$ cat src/rtl/iob_reg_slice_iob_iob.sv
// IOb-to-IOb register slice: 2-entry skid buffer on the request path (registered ready),
// optional response register, and a throttle on the number of outstanding reads.
module iob_reg_slice_iob_iob #(
    parameter int ADDR_W     = 32,
    parameter int DATA_W     = 32,
    parameter int MAX_RD_OUT = 4,
    parameter int RSP_REG    = 1
) (
    input  logic                               clk_i,
    input  logic                               cke_i,
    input  logic                               rst_i,
    input  logic                               iob_valid_i,
    input  logic [ADDR_W-1:0]                  iob_addr_i,
    input  logic [DATA_W-1:0]                  iob_wdata_i,
    input  logic [DATA_W/8-1:0]                iob_wstrb_i,
    output logic                               iob_rvalid_o,
    output logic [DATA_W-1:0]                  iob_rdata_o,
    output logic                               iob_ready_o,
    output logic                               iob_valid_o,
    output logic [ADDR_W-1:0]                  iob_addr_o,
    output logic [DATA_W-1:0]                  iob_wdata_o,
    output logic [DATA_W/8-1:0]                iob_wstrb_o,
    input  logic                               iob_rvalid_i,
    input  logic [DATA_W-1:0]                  iob_rdata_i,
    input  logic                               iob_ready_i,
    output logic [$clog2(MAX_RD_OUT+1)-1:0]    rd_cnt_o,
    output logic                               err_o
);
    localparam int STRB_W = DATA_W / 8;
    localparam int CNT_W  = $clog2(MAX_RD_OUT + 1);
    localparam logic [CNT_W-1:0] MAX_CNT = CNT_W'(MAX_RD_OUT);

    logic              head_vld_q, head_vld_d;
    logic [ADDR_W-1:0] head_addr_q, head_addr_d;
    logic [DATA_W-1:0] head_wdata_q, head_wdata_d;
    logic [STRB_W-1:0] head_wstrb_q, head_wstrb_d;
    logic              skid_vld_q, skid_vld_d;
    logic [ADDR_W-1:0] skid_addr_q, skid_addr_d;
    logic [DATA_W-1:0] skid_wdata_q, skid_wdata_d;
    logic [STRB_W-1:0] skid_wstrb_q, skid_wstrb_d;
    logic [CNT_W-1:0]  cnt_q, cnt_d;
    logic              err_q, err_d;

    logic head_rd;
    logic s_acc;
    logic m_acc;
    logic rd_inc;

    // A read at the head stalls while the outstanding budget is used up; writes behind it wait.
    assign head_rd     = head_vld_q & (head_wstrb_q == '0);
    assign iob_valid_o = head_vld_q & ~(head_rd & (cnt_q == MAX_CNT));
    assign iob_ready_o = ~skid_vld_q;
    assign s_acc       = iob_valid_i & ~skid_vld_q;
    assign m_acc       = iob_valid_o & iob_ready_i;
    assign rd_inc      = m_acc & head_rd;

    assign iob_addr_o  = head_addr_q;
    assign iob_wdata_o = head_wdata_q;
    assign iob_wstrb_o = head_wstrb_q;
    assign rd_cnt_o    = cnt_q;
    assign err_o       = err_q;

    always_comb begin
        head_vld_d   = head_vld_q;
        head_addr_d  = head_addr_q;
        head_wdata_d = head_wdata_q;
        head_wstrb_d = head_wstrb_q;
        skid_vld_d   = skid_vld_q;
        skid_addr_d  = skid_addr_q;
        skid_wdata_d = skid_wdata_q;
        skid_wstrb_d = skid_wstrb_q;
        if (head_vld_q && !m_acc) begin
            if (s_acc) begin
                skid_vld_d   = 1'b1;
                skid_addr_d  = iob_addr_i;
                skid_wdata_d = iob_wdata_i;
                skid_wstrb_d = iob_wstrb_i;
            end
        end else if (skid_vld_q) begin
            // Head leaves while the skid entry waits: promote it (no s-accept possible when full).
            head_vld_d   = 1'b1;
            head_addr_d  = skid_addr_q;
            head_wdata_d = skid_wdata_q;
            head_wstrb_d = skid_wstrb_q;
            skid_vld_d   = 1'b0;
        end else if (s_acc) begin
            head_vld_d   = 1'b1;
            head_addr_d  = iob_addr_i;
            head_wdata_d = iob_wdata_i;
            head_wstrb_d = iob_wstrb_i;
        end else begin
            head_vld_d   = 1'b0;
        end
    end

    always_comb begin
        cnt_d = cnt_q;
        err_d = err_q | (iob_rvalid_i & (cnt_q == '0));
        if (rd_inc && !iob_rvalid_i) begin
            cnt_d = cnt_q + CNT_W'(1);
        end else if (iob_rvalid_i && !rd_inc && (cnt_q != '0)) begin
            cnt_d = cnt_q - CNT_W'(1);
        end
    end

    always_ff @(posedge clk_i) begin
        if (rst_i) begin
            head_vld_q   <= 1'b0;
            head_addr_q  <= '0;
            head_wdata_q <= '0;
            head_wstrb_q <= '0;
            skid_vld_q   <= 1'b0;
            skid_addr_q  <= '0;
            skid_wdata_q <= '0;
            skid_wstrb_q <= '0;
            cnt_q        <= '0;
            err_q        <= 1'b0;
        end else if (cke_i) begin
            head_vld_q   <= head_vld_d;
            head_addr_q  <= head_addr_d;
            head_wdata_q <= head_wdata_d;
            head_wstrb_q <= head_wstrb_d;
            skid_vld_q   <= skid_vld_d;
            skid_addr_q  <= skid_addr_d;
            skid_wdata_q <= skid_wdata_d;
            skid_wstrb_q <= skid_wstrb_d;
            cnt_q        <= cnt_d;
            err_q        <= err_d;
        end
    end

    generate
        if (RSP_REG != 0) begin : g_rsp_reg
            logic              rvalid_q;
            logic [DATA_W-1:0] rdata_q;
            always_ff @(posedge clk_i) begin
                if (rst_i) begin
                    rvalid_q <= 1'b0;
                    rdata_q  <= '0;
                end else if (cke_i) begin
                    rvalid_q <= iob_rvalid_i;
                    rdata_q  <= iob_rdata_i;
                end
            end
            assign iob_rvalid_o = rvalid_q;
            assign iob_rdata_o  = rdata_q;
        end else begin : g_rsp_wire
            assign iob_rvalid_o = iob_rvalid_i;
            assign iob_rdata_o  = iob_rdata_i;
        end
    endgenerate

endmodule

$ cat config.mk
export PLATFORM = asap7
export DESIGN_NAME = iob_reg_slice_iob_iob
export DESIGN_NICKNAME = d
export VERILOG_FILES = /design/src/rtl/iob_reg_slice_iob_iob.sv
export SDC_FILE = /design/constraint.sdc
export NUM_CORES = 1
export LEC_CHECK = 0
export ABC_CLOCK_PERIOD_IN_PS = 241
export BUFFER_PORTS_ARGS = -buffer_cell BUFx2_ASAP7_75t_R
export CORE_MARGIN = 1.5
export CORE_UTILIZATION = 35
export CORNER = BC
export CTS_BUF_LIST = BUFx16f_ASAP7_75t_R
export DETAILED_ROUTE_END_ITERATION = 8
export PLACE_DENSITY = 0.57
export SLEW_MARGIN = 20
export SYNTH_ARGS = -nofsm -noshare
export SYNTH_HDL_FRONTEND = slang
export SYNTH_SLANG_ARGS = --single-unit
$ cat constraint.sdc
# times in ps, capacitances in fF
create_clock -name clk_i -period 241 [get_ports clk_i]
set_clock_uncertainty 10 [all_clocks]
set_input_delay 48.2 -clock clk_i [delete_from_list [all_inputs] [get_ports clk_i]]
set_output_delay 48.2 -clock clk_i [all_outputs]
set_load 1 [all_outputs]
* Word level (Yosys, flattened, before mapping)
Index checks and enable logic that the tools add are counted.
** Operators by class
- Add/subtract/negate cells :: 2
- Mux-type cells :: 12
- Equality and inequality tests :: 2
- Reductions and logical operators :: 17
- Bitwise gates (word level) :: 11
** Operators by type and width (number)
- $mux W32 :: 4
- $mux W4 :: 2
- $and A1 B1 Y1 :: 7
- $mux W3 :: 2
- $reduce_and A2 Y1 :: 3
- $reduce_and A3 Y1 :: 2
- $logic_and A1 B1 Y1 :: 4
- $logic_not A4 Y1 :: 1
- $mux W1 :: 4
- $reduce_bool A2 Y1 :: 2
- $add A3 B1 Y3 const B :: 1
- $eq A3 B3 Y1 const B :: 1
- $logic_not A1 Y1 :: 3
- $logic_not A3 Y1 :: 1
- $not A1 Y1 :: 3
- $reduce_bool A3 Y1 :: 1
- $sub A3 B1 Y3 const B :: 1
- $ne A2 B2 Y1 const B :: 1
- $or A1 B1 Y1 :: 1
** Word-level totals
- Output and inout port bits :: 107
- Flip-flop bits (word level) :: 175

* Logic depth before layout (Yosys ltp)
Gate-level depths: netlist (run 1).
- Depth in word-level cells :: 12
- Depth in mapped cells :: 8

* Worst setup path before layout (run 1)
Ideal clock, no wire load.
- Path kind :: input -> register
- Start point :: input port cke_i
- End point :: register head_wstrb_q[3], in the netlist iob_wstrb_o[3]
- Path slack :: 27.7 ps
- Cell stages on the path :: 8
- Data arrival time :: 188.1 ps
- Path buffers :: 3
- Path through :: BUFx3 -> INVx1 -> AO221x1 -> AO21x1 -> BUFx3 -> BUFx4f -> NAND2x1 -> OA211x2
** On the way
- Longest elaborated chain between the ends :: 1
** Ends and longest elaborated chain
- start, declared :: line 10 : input logic cke_i,
- $reduce_and A3 Y1 (no line)
- end signal, assigned :: line 122 : head_wstrb_q <= head_wstrb_d;
- end, declared :: line 36 : logic [STRB_W-1:0] head_wstrb_q, head_wstrb_d;
No other way between the ends.
A chain may end at the register's enable or synchronous reset.

* Worst setup path after layout (run 1)
- Start point :: register cnt_q[2], in the netlist rd_cnt_o[2]
- End point :: register head_addr_q[21], in the netlist iob_addr_o[21]
** On the way
- Longest elaborated chain between the ends :: 9
** Ends and longest elaborated chain
- start, declared :: line 41 : logic [CNT_W-1:0] cnt_q, cnt_d;
- start signal, assigned :: line 127 : cnt_q <= cnt_d;
- $eq A3 B3 Y1 :: line 51 : assign iob_valid_o = head_vld_q & ~(head_rd & (cnt_q == MAX_CNT));
- $and A1 B1 Y1 :: line 51
- $not A1 Y1 :: line 51
- $and A1 B1 Y1 :: line 51
- $and A1 B1 Y1 :: line 54 : assign m_acc = iob_valid_o & iob_ready_i;
- $logic_not A1 Y1 :: line 72 : if (head_vld_q && !m_acc) begin
- $logic_and A1 B1 Y1 :: line 72
- $not A1 Y1 (no line)
- $reduce_and A3 Y1 (no line)
- end signal, assigned :: line 120 : head_addr_q <= head_addr_d;
- end, declared :: line 34 : logic [ADDR_W-1:0] head_addr_q, head_addr_d;
No other way between the ends.

==> results.sh, run 1 <==
export IMPL_status="completed"
export IMPL_cp_required_ps=267
export IMPL_fill_cells=1744
export IMPL_cts_setup_buffers=0
export IMPL_cts_clk_slew_worst_paths_ps=11
export IMPL_postRouteAntennaNets=0
export IMPL_wire_per_inst_um=2.19
export IMPL_dp_hpwl_um=1860
export IMPL_grt_pass1_wl_um=4240
export IMPL_synth_cell_area_um2=117
export IMPL_ys_ff_latch=175
export IMPL_cts_inserted_buffers=17
export IMPL_pwr_density_cell_nw_per_um2=20100
export IMPL_drc=0
export IMPL_area_growth_pct=19.1
export IMPL_hold_violations=0
export IMPL_holdWs_ps=10.4
export IMPL_synth_cell_types=29
export IMPL_finalPower_mw=2.79
export IMPL_start_util_pct=35.4
export IMPL_syn_inst=946
export IMPL_worst_pin_slew_ps=147
export IMPL_cp_start_kind="flip-flop"
export IMPL_nets=1230
export IMPL_critPathCaptureType="flip-flop"
export IMPL_grt_max_degree=101
export IMPL_slew_headroom_pct=54.0
export IMPL_clock_latency_ps=47
export IMPL_cp_max_fo=48
export IMPL_drt_initial_drc_count=198
export IMPL_worst_slack_ps=13.9
export IMPL_fin_crit_sh_pct=94.2
export IMPL_rsz0062_at_grt="no"
export IMPL_gp_congestion=0.531
export IMPL_cts_sinks=175
export IMPL_via_per_inst=6.80
export IMPL_yosys_warnings=1
export IMPL_core_um2=329
export IMPL_p_leak_nw=89.7
export IMPL_cts_max_level=4
export IMPL_clock_path_buffers=2
export IMPL_max_freq_ghz=4.40
export IMPL_syn_num_nets=1052
export IMPL_synth_area_per_cell_um2=0.123
export IMPL_yosysSeqAreaShare_pct=43.8
export IMPL_critical_path_class="reg -> reg"
export IMPL_cts_tree="built"
export IMPL_rows=67
export IMPL_cts_root_buf="BUFx16f"
export IMPL_grt_total_usage_pct=7.31
export IMPL_setup_violations=0
export IMPL_die_area_um2=451
export IMPL_io_pins=213
export IMPL_synth_largest_area_cell="DFFHQNx1"
export IMPL_synthTopCellsByArea="DFFHQNx1, OA211x2, NAND2x1"
export IMPL_pre_cts_ws_ps=14.7
export IMPL_die_w_um=21.2
export IMPL_ir_worst_vdd_v=0.00838
export IMPL_fp_dieH_um=21.2
export IMPL_num_antenna_cells=0
export IMPL_cap_viol_max_count=0
export IMPL_dr_total_vias=8625
export IMPL_drv_slew=0
export IMPL_grt_pass1_vias=7663
export IMPL_synth_top_area_share_pct=43.8
export IMPL_drive_above_1_share_pct=46.0
export IMPL_io_buffers=212
export IMPL_hp_class="in -> reg"
export IMPL_grt_ovfl_total=0
export IMPL_cp_arrival_ps=253
export IMPL_period_minus_slack_ps=227
export IMPL_routed_wl_um=2770
export IMPL_tns_ps=0
export IMPL_dr_pass1_iters=3
## cells in the final DEF, fill, tap and decap left out, types with 2 or more instances in the layout
master | synthesis | routed
AND2x2 | 68 | 68
AND2x4 | 2 | 2
AND3x1 | 5 | 5
AND4x1 | 2 | 2
AO21x1 | 71 | 70
AO221x1 | 3 | 3
AOI211x1 | 2 | 2
AOI21x1 | 6 | 6
BUFx16f | 0 | 18
BUFx2 | 55 | 213
BUFx3 | 13 | 15
BUFx6f | 3 | 10
DFFHQNx1 | 175 | 174
INVx1 | 177 | 179
INVx2 | 1 | 10
NAND2x1 | 102 | 102
NAND3x1 | 2 | 2
NOR2x1 | 2 | 2
OA211x2 | 168 | 168
OA21x2 | 5 | 5
OR3x1 | 65 | 64
OR3x2 | 4 | 5
## where the power goes
| part | internal, mW | switching [mW] | total, mW |
|---|---|---|---|
| Clock | 0.695 | 0.462 | 1.16 |
| Sequential | 1.18 | 0.0408 | 1.22 |
| Combinational | 0.225 | 0.186 | 0.411 |
| Total | 2.10 | 0.688 | 2.79 |
## sequential cells by signal, indices dropped and copies added (netlist names)
name,flops
iob_addr_o,32
iob_rdata_o,32
iob_wdata_o,32
skid_addr_q,32
skid_wdata_q,32
iob_wstrb_o,4
skid_wstrb_q,4
rd_cnt_o,3
err_o,1
head_vld_q,1
iob_rvalid_o,1
skid_vld_q,1
## cell type report
class                   count  area, um2  share of cell area [%]
clock buffers              18       5.77                    4.16
repair buffers            238       18.3                    13.2
clock inverters            12      0.685                   0.494
flip-flops and latches    175       51.0                    36.8
well taps                 134       3.91                    2.82
inverters                 180       7.99                    5.76
multi-input cells         512       51.0                    36.8
## layer usage
metal,part of all wire (%),routed length [um],GRT usage (%),vias up
M1,-,-,-,3467
M2,42,1170,16.8,4559
M3,43,1200,13.2,468
M4,9.4,260,3.13,131
M5,5.0,140,2.90,0
M6,0,0,0,0
M7,0,0,0,-
## per-stage QoR
step | cells | util (%) | instance area, um2
after floorplan | 946 | - | 117
after global placement | 1238 | 40.2 | 132
after detailed placement | 1238 | 40.2 | 132
after CTS | 1269 | 42.1 | 139
after global routing | 1269 | 42.1 | 139
final | 1269 | 42.1 | 139
## synthesized netlist by cell type
library cell and number:
BUFx6f 3, OA21x2 5, AO221x1 3, DFFHQNx1 175, INVx4 1, BUFx4f 8
INVx1 177, AOI211x1 2, AOI21x1 6, OR4x1 1, NOR2x1 2, NAND2x1 102
AND3x1 5, AND5x2 1, BUFx3 13, OA211x2 168, OR3x1 65, AO33x2 1
AND4x1 2, NAND3x1 2, AND2x4 2, INVx3 1, INVx2 1, OR3x2 4
AND5x1 1, AO21x1 71, NOR2x2 1, BUFx2 55, AND2x2 68
## what timing repair did
action                                 CTS  global route
endpoints found under the hold margin    1             0
hold buffers                             1             0
gates resized for setup                  0             0
## critical path: stages (launching register included)
cell and delay (ps):
DFFHQNx1 50, INVx2 16, AND2x4 21, AO21x2 23
BUFx6f 20, NAND2x1 20, OA211x2 22
## final timing paths
kind | from | cells past startpoint | to | slack [ps]
worst max-delay path | rd_cnt_o[2] | 6 | iob_addr_o[21] | 14
worst min-delay path | iob_rdata_i[25] | 2 | iob_rdata_o[25] | 10
worst max register to register | rd_cnt_o[2] | 6 | iob_addr_o[21] | 14
worst min register to register | iob_rvalid_o | 2 | iob_rvalid_o | 38
## cell families (layout without fill, tap and decap cells)
family	count (synthesis)	count (layout)	share of synthesized area [%]
buf+inv	259	448	12.4
compound gates	256	256	24.0
simple gates	256	256	19.8
flops	175	175	43.8
Power figures use the tool's default switching activity.
==> run 2: changes to the inputs <==
--- a/config.mk
+++ b/config.mk
@@ -5,8 +5,9 @@
 export SDC_FILE = /design/constraint.sdc
 export NUM_CORES = 1
 export LEC_CHECK = 0
-export ABC_CLOCK_PERIOD_IN_PS = 241
+export ABC_CLOCK_PERIOD_IN_PS = 270
 export BUFFER_PORTS_ARGS = -buffer_cell BUFx2_ASAP7_75t_R
+export CORE_ASPECT_RATIO = 1.1
 export CORE_MARGIN = 1.5
 export CORE_UTILIZATION = 35
 export CORNER = BC
==> constraint.sdc (replaced) <==
# times in ps, capacitances in fF
create_clock -name clk_i -period 270 [get_ports clk_i]
set_clock_uncertainty 10 [all_clocks]
set_input_delay 54 -clock clk_i [delete_from_list [all_inputs] [get_ports clk_i]]
set_output_delay 54 -clock clk_i [all_outputs]
set_load 1 [all_outputs]
==> run 2 against run 1 <==
  * Die area barely moved
  * Global-route usage hardly changed
  * Register-to-register slack better by 7 ps
  * First-iteration DRC count grew 3.0%
  * Sequential share of layout area shrank 0.34 points
  * Cell area rose by 0.93%
  * Setup slack improved by 6.9 ps
  * Largest cell class unchanged
  * Largest power group is now the clock network
==> results.sh, run 2 (synthesis results as in run 1) <==
export IMPL_wl_m2_um=1160
export IMPL_area_growth_pct=20.2
export IMPL_cp_cell_sequence="INVx4, AND5x2, AOI21x1, BUFx3, OR3x1, OA211x2"
export IMPL_clock_latency_ps=48
export IMPL_tns_ps=0
export IMPL_placed_area_um2=132
export IMPL_worst_pin_slew_ps=173
export IMPL_cp_required_ps=302
export IMPL_cp_arrival_ps=281
export IMPL_cts_root_buf="BUFx16f"
export IMPL_fin_crit_sh_pct=92.3
export IMPL_grt_busiest_layer="M2"
export IMPL_slew_headroom_pct=46.0
export IMPL_crit_slowest_cell="DFFHQNx1"
export IMPL_clock_path_buffers=2
export IMPL_layout_common_cells="BUFx2, INVx1, DFFHQNx1, OA211x2, NAND2x1"
export IMPL_ir_worst_vdd_v=0.00803
export IMPL_ctsResizeCount=0
export IMPL_critical_path_class="reg -> reg"
export IMPL_grt_use_m4_pct=3.19
export IMPL_hold_violations=0
export IMPL_setup_violations=0
export IMPL_grt_max_degree=76
export IMPL_io_buffers=212
export IMPL_cp_max_fo=39
export IMPL_cp_num_buf_inv=2
export IMPL_fp_dieH_um=22.1
export IMPL_wl_m3_um=1170
export IMPL_grt_util_m2_pct=17.3
export IMPL_grt_total_usage_pct=7.30
export IMPL_grt_ovfl_total=0
export IMPL_grt_pass1_vias=7848
export IMPL_cts_clk_slew_worst_paths_ps=10
export IMPL_finalPower_mw=2.72
export IMPL_cts_sinks=175
export IMPL_postRouteAntennaNets=0
export IMPL_dr_total_vias=8590
export IMPL_fill_cells=1712
export IMPL_rsz0062_at_grt="no"
export IMPL_hp_class="in -> reg"
export IMPL_cts_inserted_buffers=17
export IMPL_crit_family="simple AND/OR/NAND/NOR gates"
export IMPL_gp_congestion=0.532
export IMPL_wire_per_inst_um=2.16
export IMPL_slowest_delay_ps=56
export IMPL_rows=70
export IMPL_drc=0
export IMPL_nets=1223
export IMPL_dr_pass1_iters=4
export IMPL_dp_hpwl_um=1860
export IMPL_via_per_inst=6.76
export IMPL_mostFrequentLayoutCell="BUFx2"
export IMPL_io_pins=213
export IMPL_status="completed"
export IMPL_num_antenna_cells=0
export IMPL_pwr_density_cell_nw_per_um2=19400
export IMPL_critPathCaptureType="flip-flop"
export IMPL_use_m3_pct=13.0
export IMPL_final_cell_area_um2=140
export IMPL_drive_above_1_share_pct=45.8
export IMPL_period_minus_slack_ps=249
export IMPL_cp_start_kind="flip-flop"
export IMPL_p_leak_nw=90.7
export IMPL_cts_tree="built"
export IMPL_die_area_um2=451
export IMPL_cts_max_level=4
export IMPL_die_w_um=20.4
export IMPL_core_um2=328
export IMPL_wl_m4_um=278
export IMPL_start_util_pct=35.6
export IMPL_drt_initial_drc_count=204
export IMPL_max_freq_ghz=4.01
export IMPL_drv_slew=0
export IMPL_cap_viol_max_count=0
export IMPL_cts_setup_buffers=0
export IMPL_grt_pass1_wl_um=4200
export IMPL_hold_buffers=0
export IMPL_routed_wl_um=2740
export IMPL_fin_util_pct=42.7
run 2: cell types whose count changed in the layout (fill, tap and decap cells not counted):
| cell | before | now |
|---|---|---|
| BUFx16f | 18 | 24 |
| BUFx2 | 213 | 212 |
| BUFx3 | 15 | 11 |
| BUFx6f | 10 | 8 |
| INVx1 | 179 | 178 |
| INVx2 | 10 | 4 |
| INVx3 | 1 | 2 |
| INVx6 | 0 | 2 |
run 2: metal layers:
| layer | up-vias | part of all wire, % |
|---|---|---|
| M7 | - | 0 |
| M6 | 0 | 0 |
| M5 | 2 | 4.6 |
| M4 | 111 | 10 |
| M3 | 470 | 43 |
| M2 | 4552 | 42 |
| M1 | 3455 | - |
run 2: report_power, final:
group	internal, mW	switching (mW)	total, mW
registers	1.05	0.0374	1.09
logic	0.200	0.163	0.363
clock network	0.821	0.448	1.27
total	2.07	0.649	2.72
run 2: area by class of cell:
type                            count  area (um2)  area share (%)
Tap cell                          140        4.08            2.92
Timing Repair Buffer              231        17.6            12.6
Clock inverter                      8       0.598           0.427
Inverter                          180        7.99            5.71
Sequential cell                   175        51.0            36.5
Clock buffer                       24        7.70            5.50
Multi-Input combinational cell    512        51.0            36.4
run 2: metrics by stage:
stage / setup slack (ps) / std cells / hold WS, ps
global route: 17.5 / 1270 / 7.92
floorplan: 50.9 / 946 / 36.0
detailed placement: 30.9 / 1238 / 36.9
finish: 20.8 / 1270 / 8.79
global placement: 32.0 / 1238 / 36.6
CTS: 23.7 / 1270 / 4.89
run 2: path summary, 6_finish.rpt:
kind / start / to / slack [ps] / cells past startpoint
worst max-delay path: head_vld_q / skid_addr_q[2] / 21 / 6
worst min-delay path: rst_i / head_vld_q / 9 / 2
worst min register to register: err_o / err_o / 37 / 2
worst max register to register: head_vld_q / skid_addr_q[2] / 21 / 6
==> run 3: changes to the inputs <==
--- a/config.mk
+++ b/config.mk
@@ -5,13 +5,12 @@
 export SDC_FILE = /design/constraint.sdc
 export NUM_CORES = 1
 export LEC_CHECK = 0
-export ABC_CLOCK_PERIOD_IN_PS = 270
+export ABC_CLOCK_PERIOD_IN_PS = 260
 export BUFFER_PORTS_ARGS = -buffer_cell BUFx2_ASAP7_75t_R
 export CORE_ASPECT_RATIO = 1.1
 export CORE_MARGIN = 1.5
 export CORE_UTILIZATION = 35
 export CORNER = BC
-export CTS_BUF_LIST = BUFx16f_ASAP7_75t_R
 export DETAILED_ROUTE_END_ITERATION = 8
 export PLACE_DENSITY = 0.57
 export SLEW_MARGIN = 20
==> constraint.sdc (replaced) <==
# times in ps, capacitances in fF
create_clock -name clk_i -period 260 [get_ports clk_i]
set_clock_uncertainty 10 [all_clocks]
set_input_delay 52 -clock clk_i [delete_from_list [all_inputs] [get_ports clk_i]]
set_output_delay 52 -clock clk_i [all_outputs]
set_load 1 [all_outputs]
==> run 3 against run 2 <==
  * Sequential power about the same
  * Cell count is 2.7% higher
  * Critical path depth down 2
  * Non-clock buffer count up 36
  * Setup slack worse by 9.1 ps
  * Global-route usage increased by 0.087 points
  * Via count grew 1.5%
==> results.sh, run 3 (synthesis results as in run 1) <==
export IMPL_status="completed"
export IMPL_die_area_um2=451
export IMPL_layout_common_cells="BUFx2, INVx1, DFFHQNx1, OA211x2, NAND2x1"
export IMPL_pwr_density_cell_nw_per_um2=18600
export IMPL_grt_pass1_vias=7928
export IMPL_grt_ovfl_total=0
export IMPL_num_antenna_cells=0
export IMPL_cts_sinks=175
export IMPL_io_pins=213
export IMPL_period_minus_slack_ps=248
export IMPL_grt_pass1_wl_um=4260
export IMPL_die_w_um=20.4
export IMPL_clock_latency_ps=64
export IMPL_drive_above_1_share_pct=47.7
export IMPL_cts_max_level=4
export IMPL_crit_top_cell="AND2x4"
export IMPL_slew_headroom_pct=40.7
export IMPL_cp_start_kind="flip-flop"
export IMPL_worst_pin_slew_ps=190
export IMPL_dr_total_vias=8716
export IMPL_wire_per_inst_um=2.12
export IMPL_rows=70
export IMPL_io_buffers=212
export IMPL_cap_viol_max_count=0
export IMPL_setup_violations=0
export IMPL_cp_required_ps=198
export IMPL_fin_crit_sh_pct=95.5
export IMPL_area_growth_pct=21.4
export IMPL_nets=1259
export IMPL_cp_num_buf_inv=1
export IMPL_gp_congestion=0.538
export IMPL_slowest_delay_ps=53
export IMPL_clock_path_buffers=2
export IMPL_hold_path_startpoint="cke_i"
export IMPL_drt_initial_drc_count=225
export IMPL_cp_max_fo=6
export IMPL_tns_ps=0
export IMPL_drc=0
export IMPL_hold_violations=0
export IMPL_routed_wl_um=2770
export IMPL_grt_max_degree=86
export IMPL_hp_class="in -> reg"
export IMPL_crit_start="rd_cnt_o[0]"
export IMPL_regToRegStartpoint="rd_cnt_o[0]"
export IMPL_drv_slew=0
export IMPL_crit_family="flip-flops"
export IMPL_cts_inserted_buffers=17
export IMPL_p_leak_nw=91.0
export IMPL_dr_pass1_iters=4
export IMPL_postRouteAntennaNets=0
export IMPL_rsz0062_at_grt="no"
export IMPL_grt_total_usage_pct=7.38
export IMPL_core_um2=328
export IMPL_critPathCaptureType="primary output"
export IMPL_cts_root_buf="BUFx4"
export IMPL_via_per_inst=6.68
export IMPL_crit_slowest_cell="DFFHQNx1"
export IMPL_cp_arrival_ps=186
export IMPL_max_freq_ghz=4.03
export IMPL_mostFrequentLayoutCell="BUFx2"
export IMPL_finalPower_mw=2.63
export IMPL_cts_clk_slew_worst_paths_ps=13
export IMPL_fin_util_pct=43.2
export IMPL_cts_setup_buffers=0
export IMPL_fp_dieH_um=22.1
export IMPL_cp_cell_sequence="AND2x4, AND2x4, AOI21x1, BUFx2"
export IMPL_cts_tree="built"
export IMPL_critical_path_class="reg -> out"
export IMPL_start_util_pct=35.6
export IMPL_ir_worst_vdd_v=0.00571
export IMPL_dp_hpwl_um=1840
run 3: changes by cell type in the layout (fill, tap and decap cells not counted), moves of 3 or more:
cell / change
BUFx6f: -3
INVx1: -3
BUFx24: +7
BUFx2: +36
BUFx16f: -24
BUFx10: +16
run 3: worst paths after layout:
check | endpoint | slack [ps] | depth (start not counted)
max | iob_valid_o | 12 | 4
min | skid_vld_q | 9 | 3
max reg2reg | iob_addr_o[10] | 17 | 6
min reg2reg | err_o | 37 | 2
run 3: power by group:
part / leakage, nW / internal [mW] / switching, mW
sequential: 28.5 / 1.09 / 0.0385
clock: 6.50 / 0.698 / 0.417
combinational: 56.0 / 0.220 / 0.174
run 3: area by class of cell:
type / instances / area, um2
Clock buffer: 25 / 6.18
Clock inverter: 5 / 0.729
Inverter: 180 / 7.99
Tap cell: 140 / 4.08
Timing Repair Buffer: 267 / 20.4
Fill cell: 1650 / 186
Sequential cell: 175 / 51.0
Multi-Input combinational cell: 512 / 51.0
run 3: what timing repair did:
item | CTS | global route
resized for setup | 0 | 2
endpoints found under the hold margin | 35 | 0
hold buffers | 35 | 0
endpoints found under the setup margin | 0 | 1
run 3: stage by stage:
step           instance area (um2)  hold slack [ps]  setup WS (ps)  instances
2_1_floorplan                  117             36.0           42.9        946
3_3_place_gp                   132             36.5           36.1       1239
3_5_place_dp                   132             36.3           34.9       1239
4_1_cts                        141             2.20           1.63       1304
5_1_grt                        141             3.72           1.94       1304
6_report                       141             8.58           11.7       1304
run 3: worst min-delay path, delay by kind of cell:
family                 cells  cell delay [ps]
AOI/OAI and AO/OA          1               13
buffers and inverters      1               14
and+or+nand+nor            1               12
run 3: layer usage:
metal / routed length, um / vias up / GRT usage (%)
M2: 1170 / 4618 / 17.3
M5: 114 / 0 / 2.33
M7: 0 / - / 0
M1: - / 3525 / -
M4: 275 / 96 / 3.11
M6: 0 / 0 / 0
M3: 1210 / 477 / 13.5
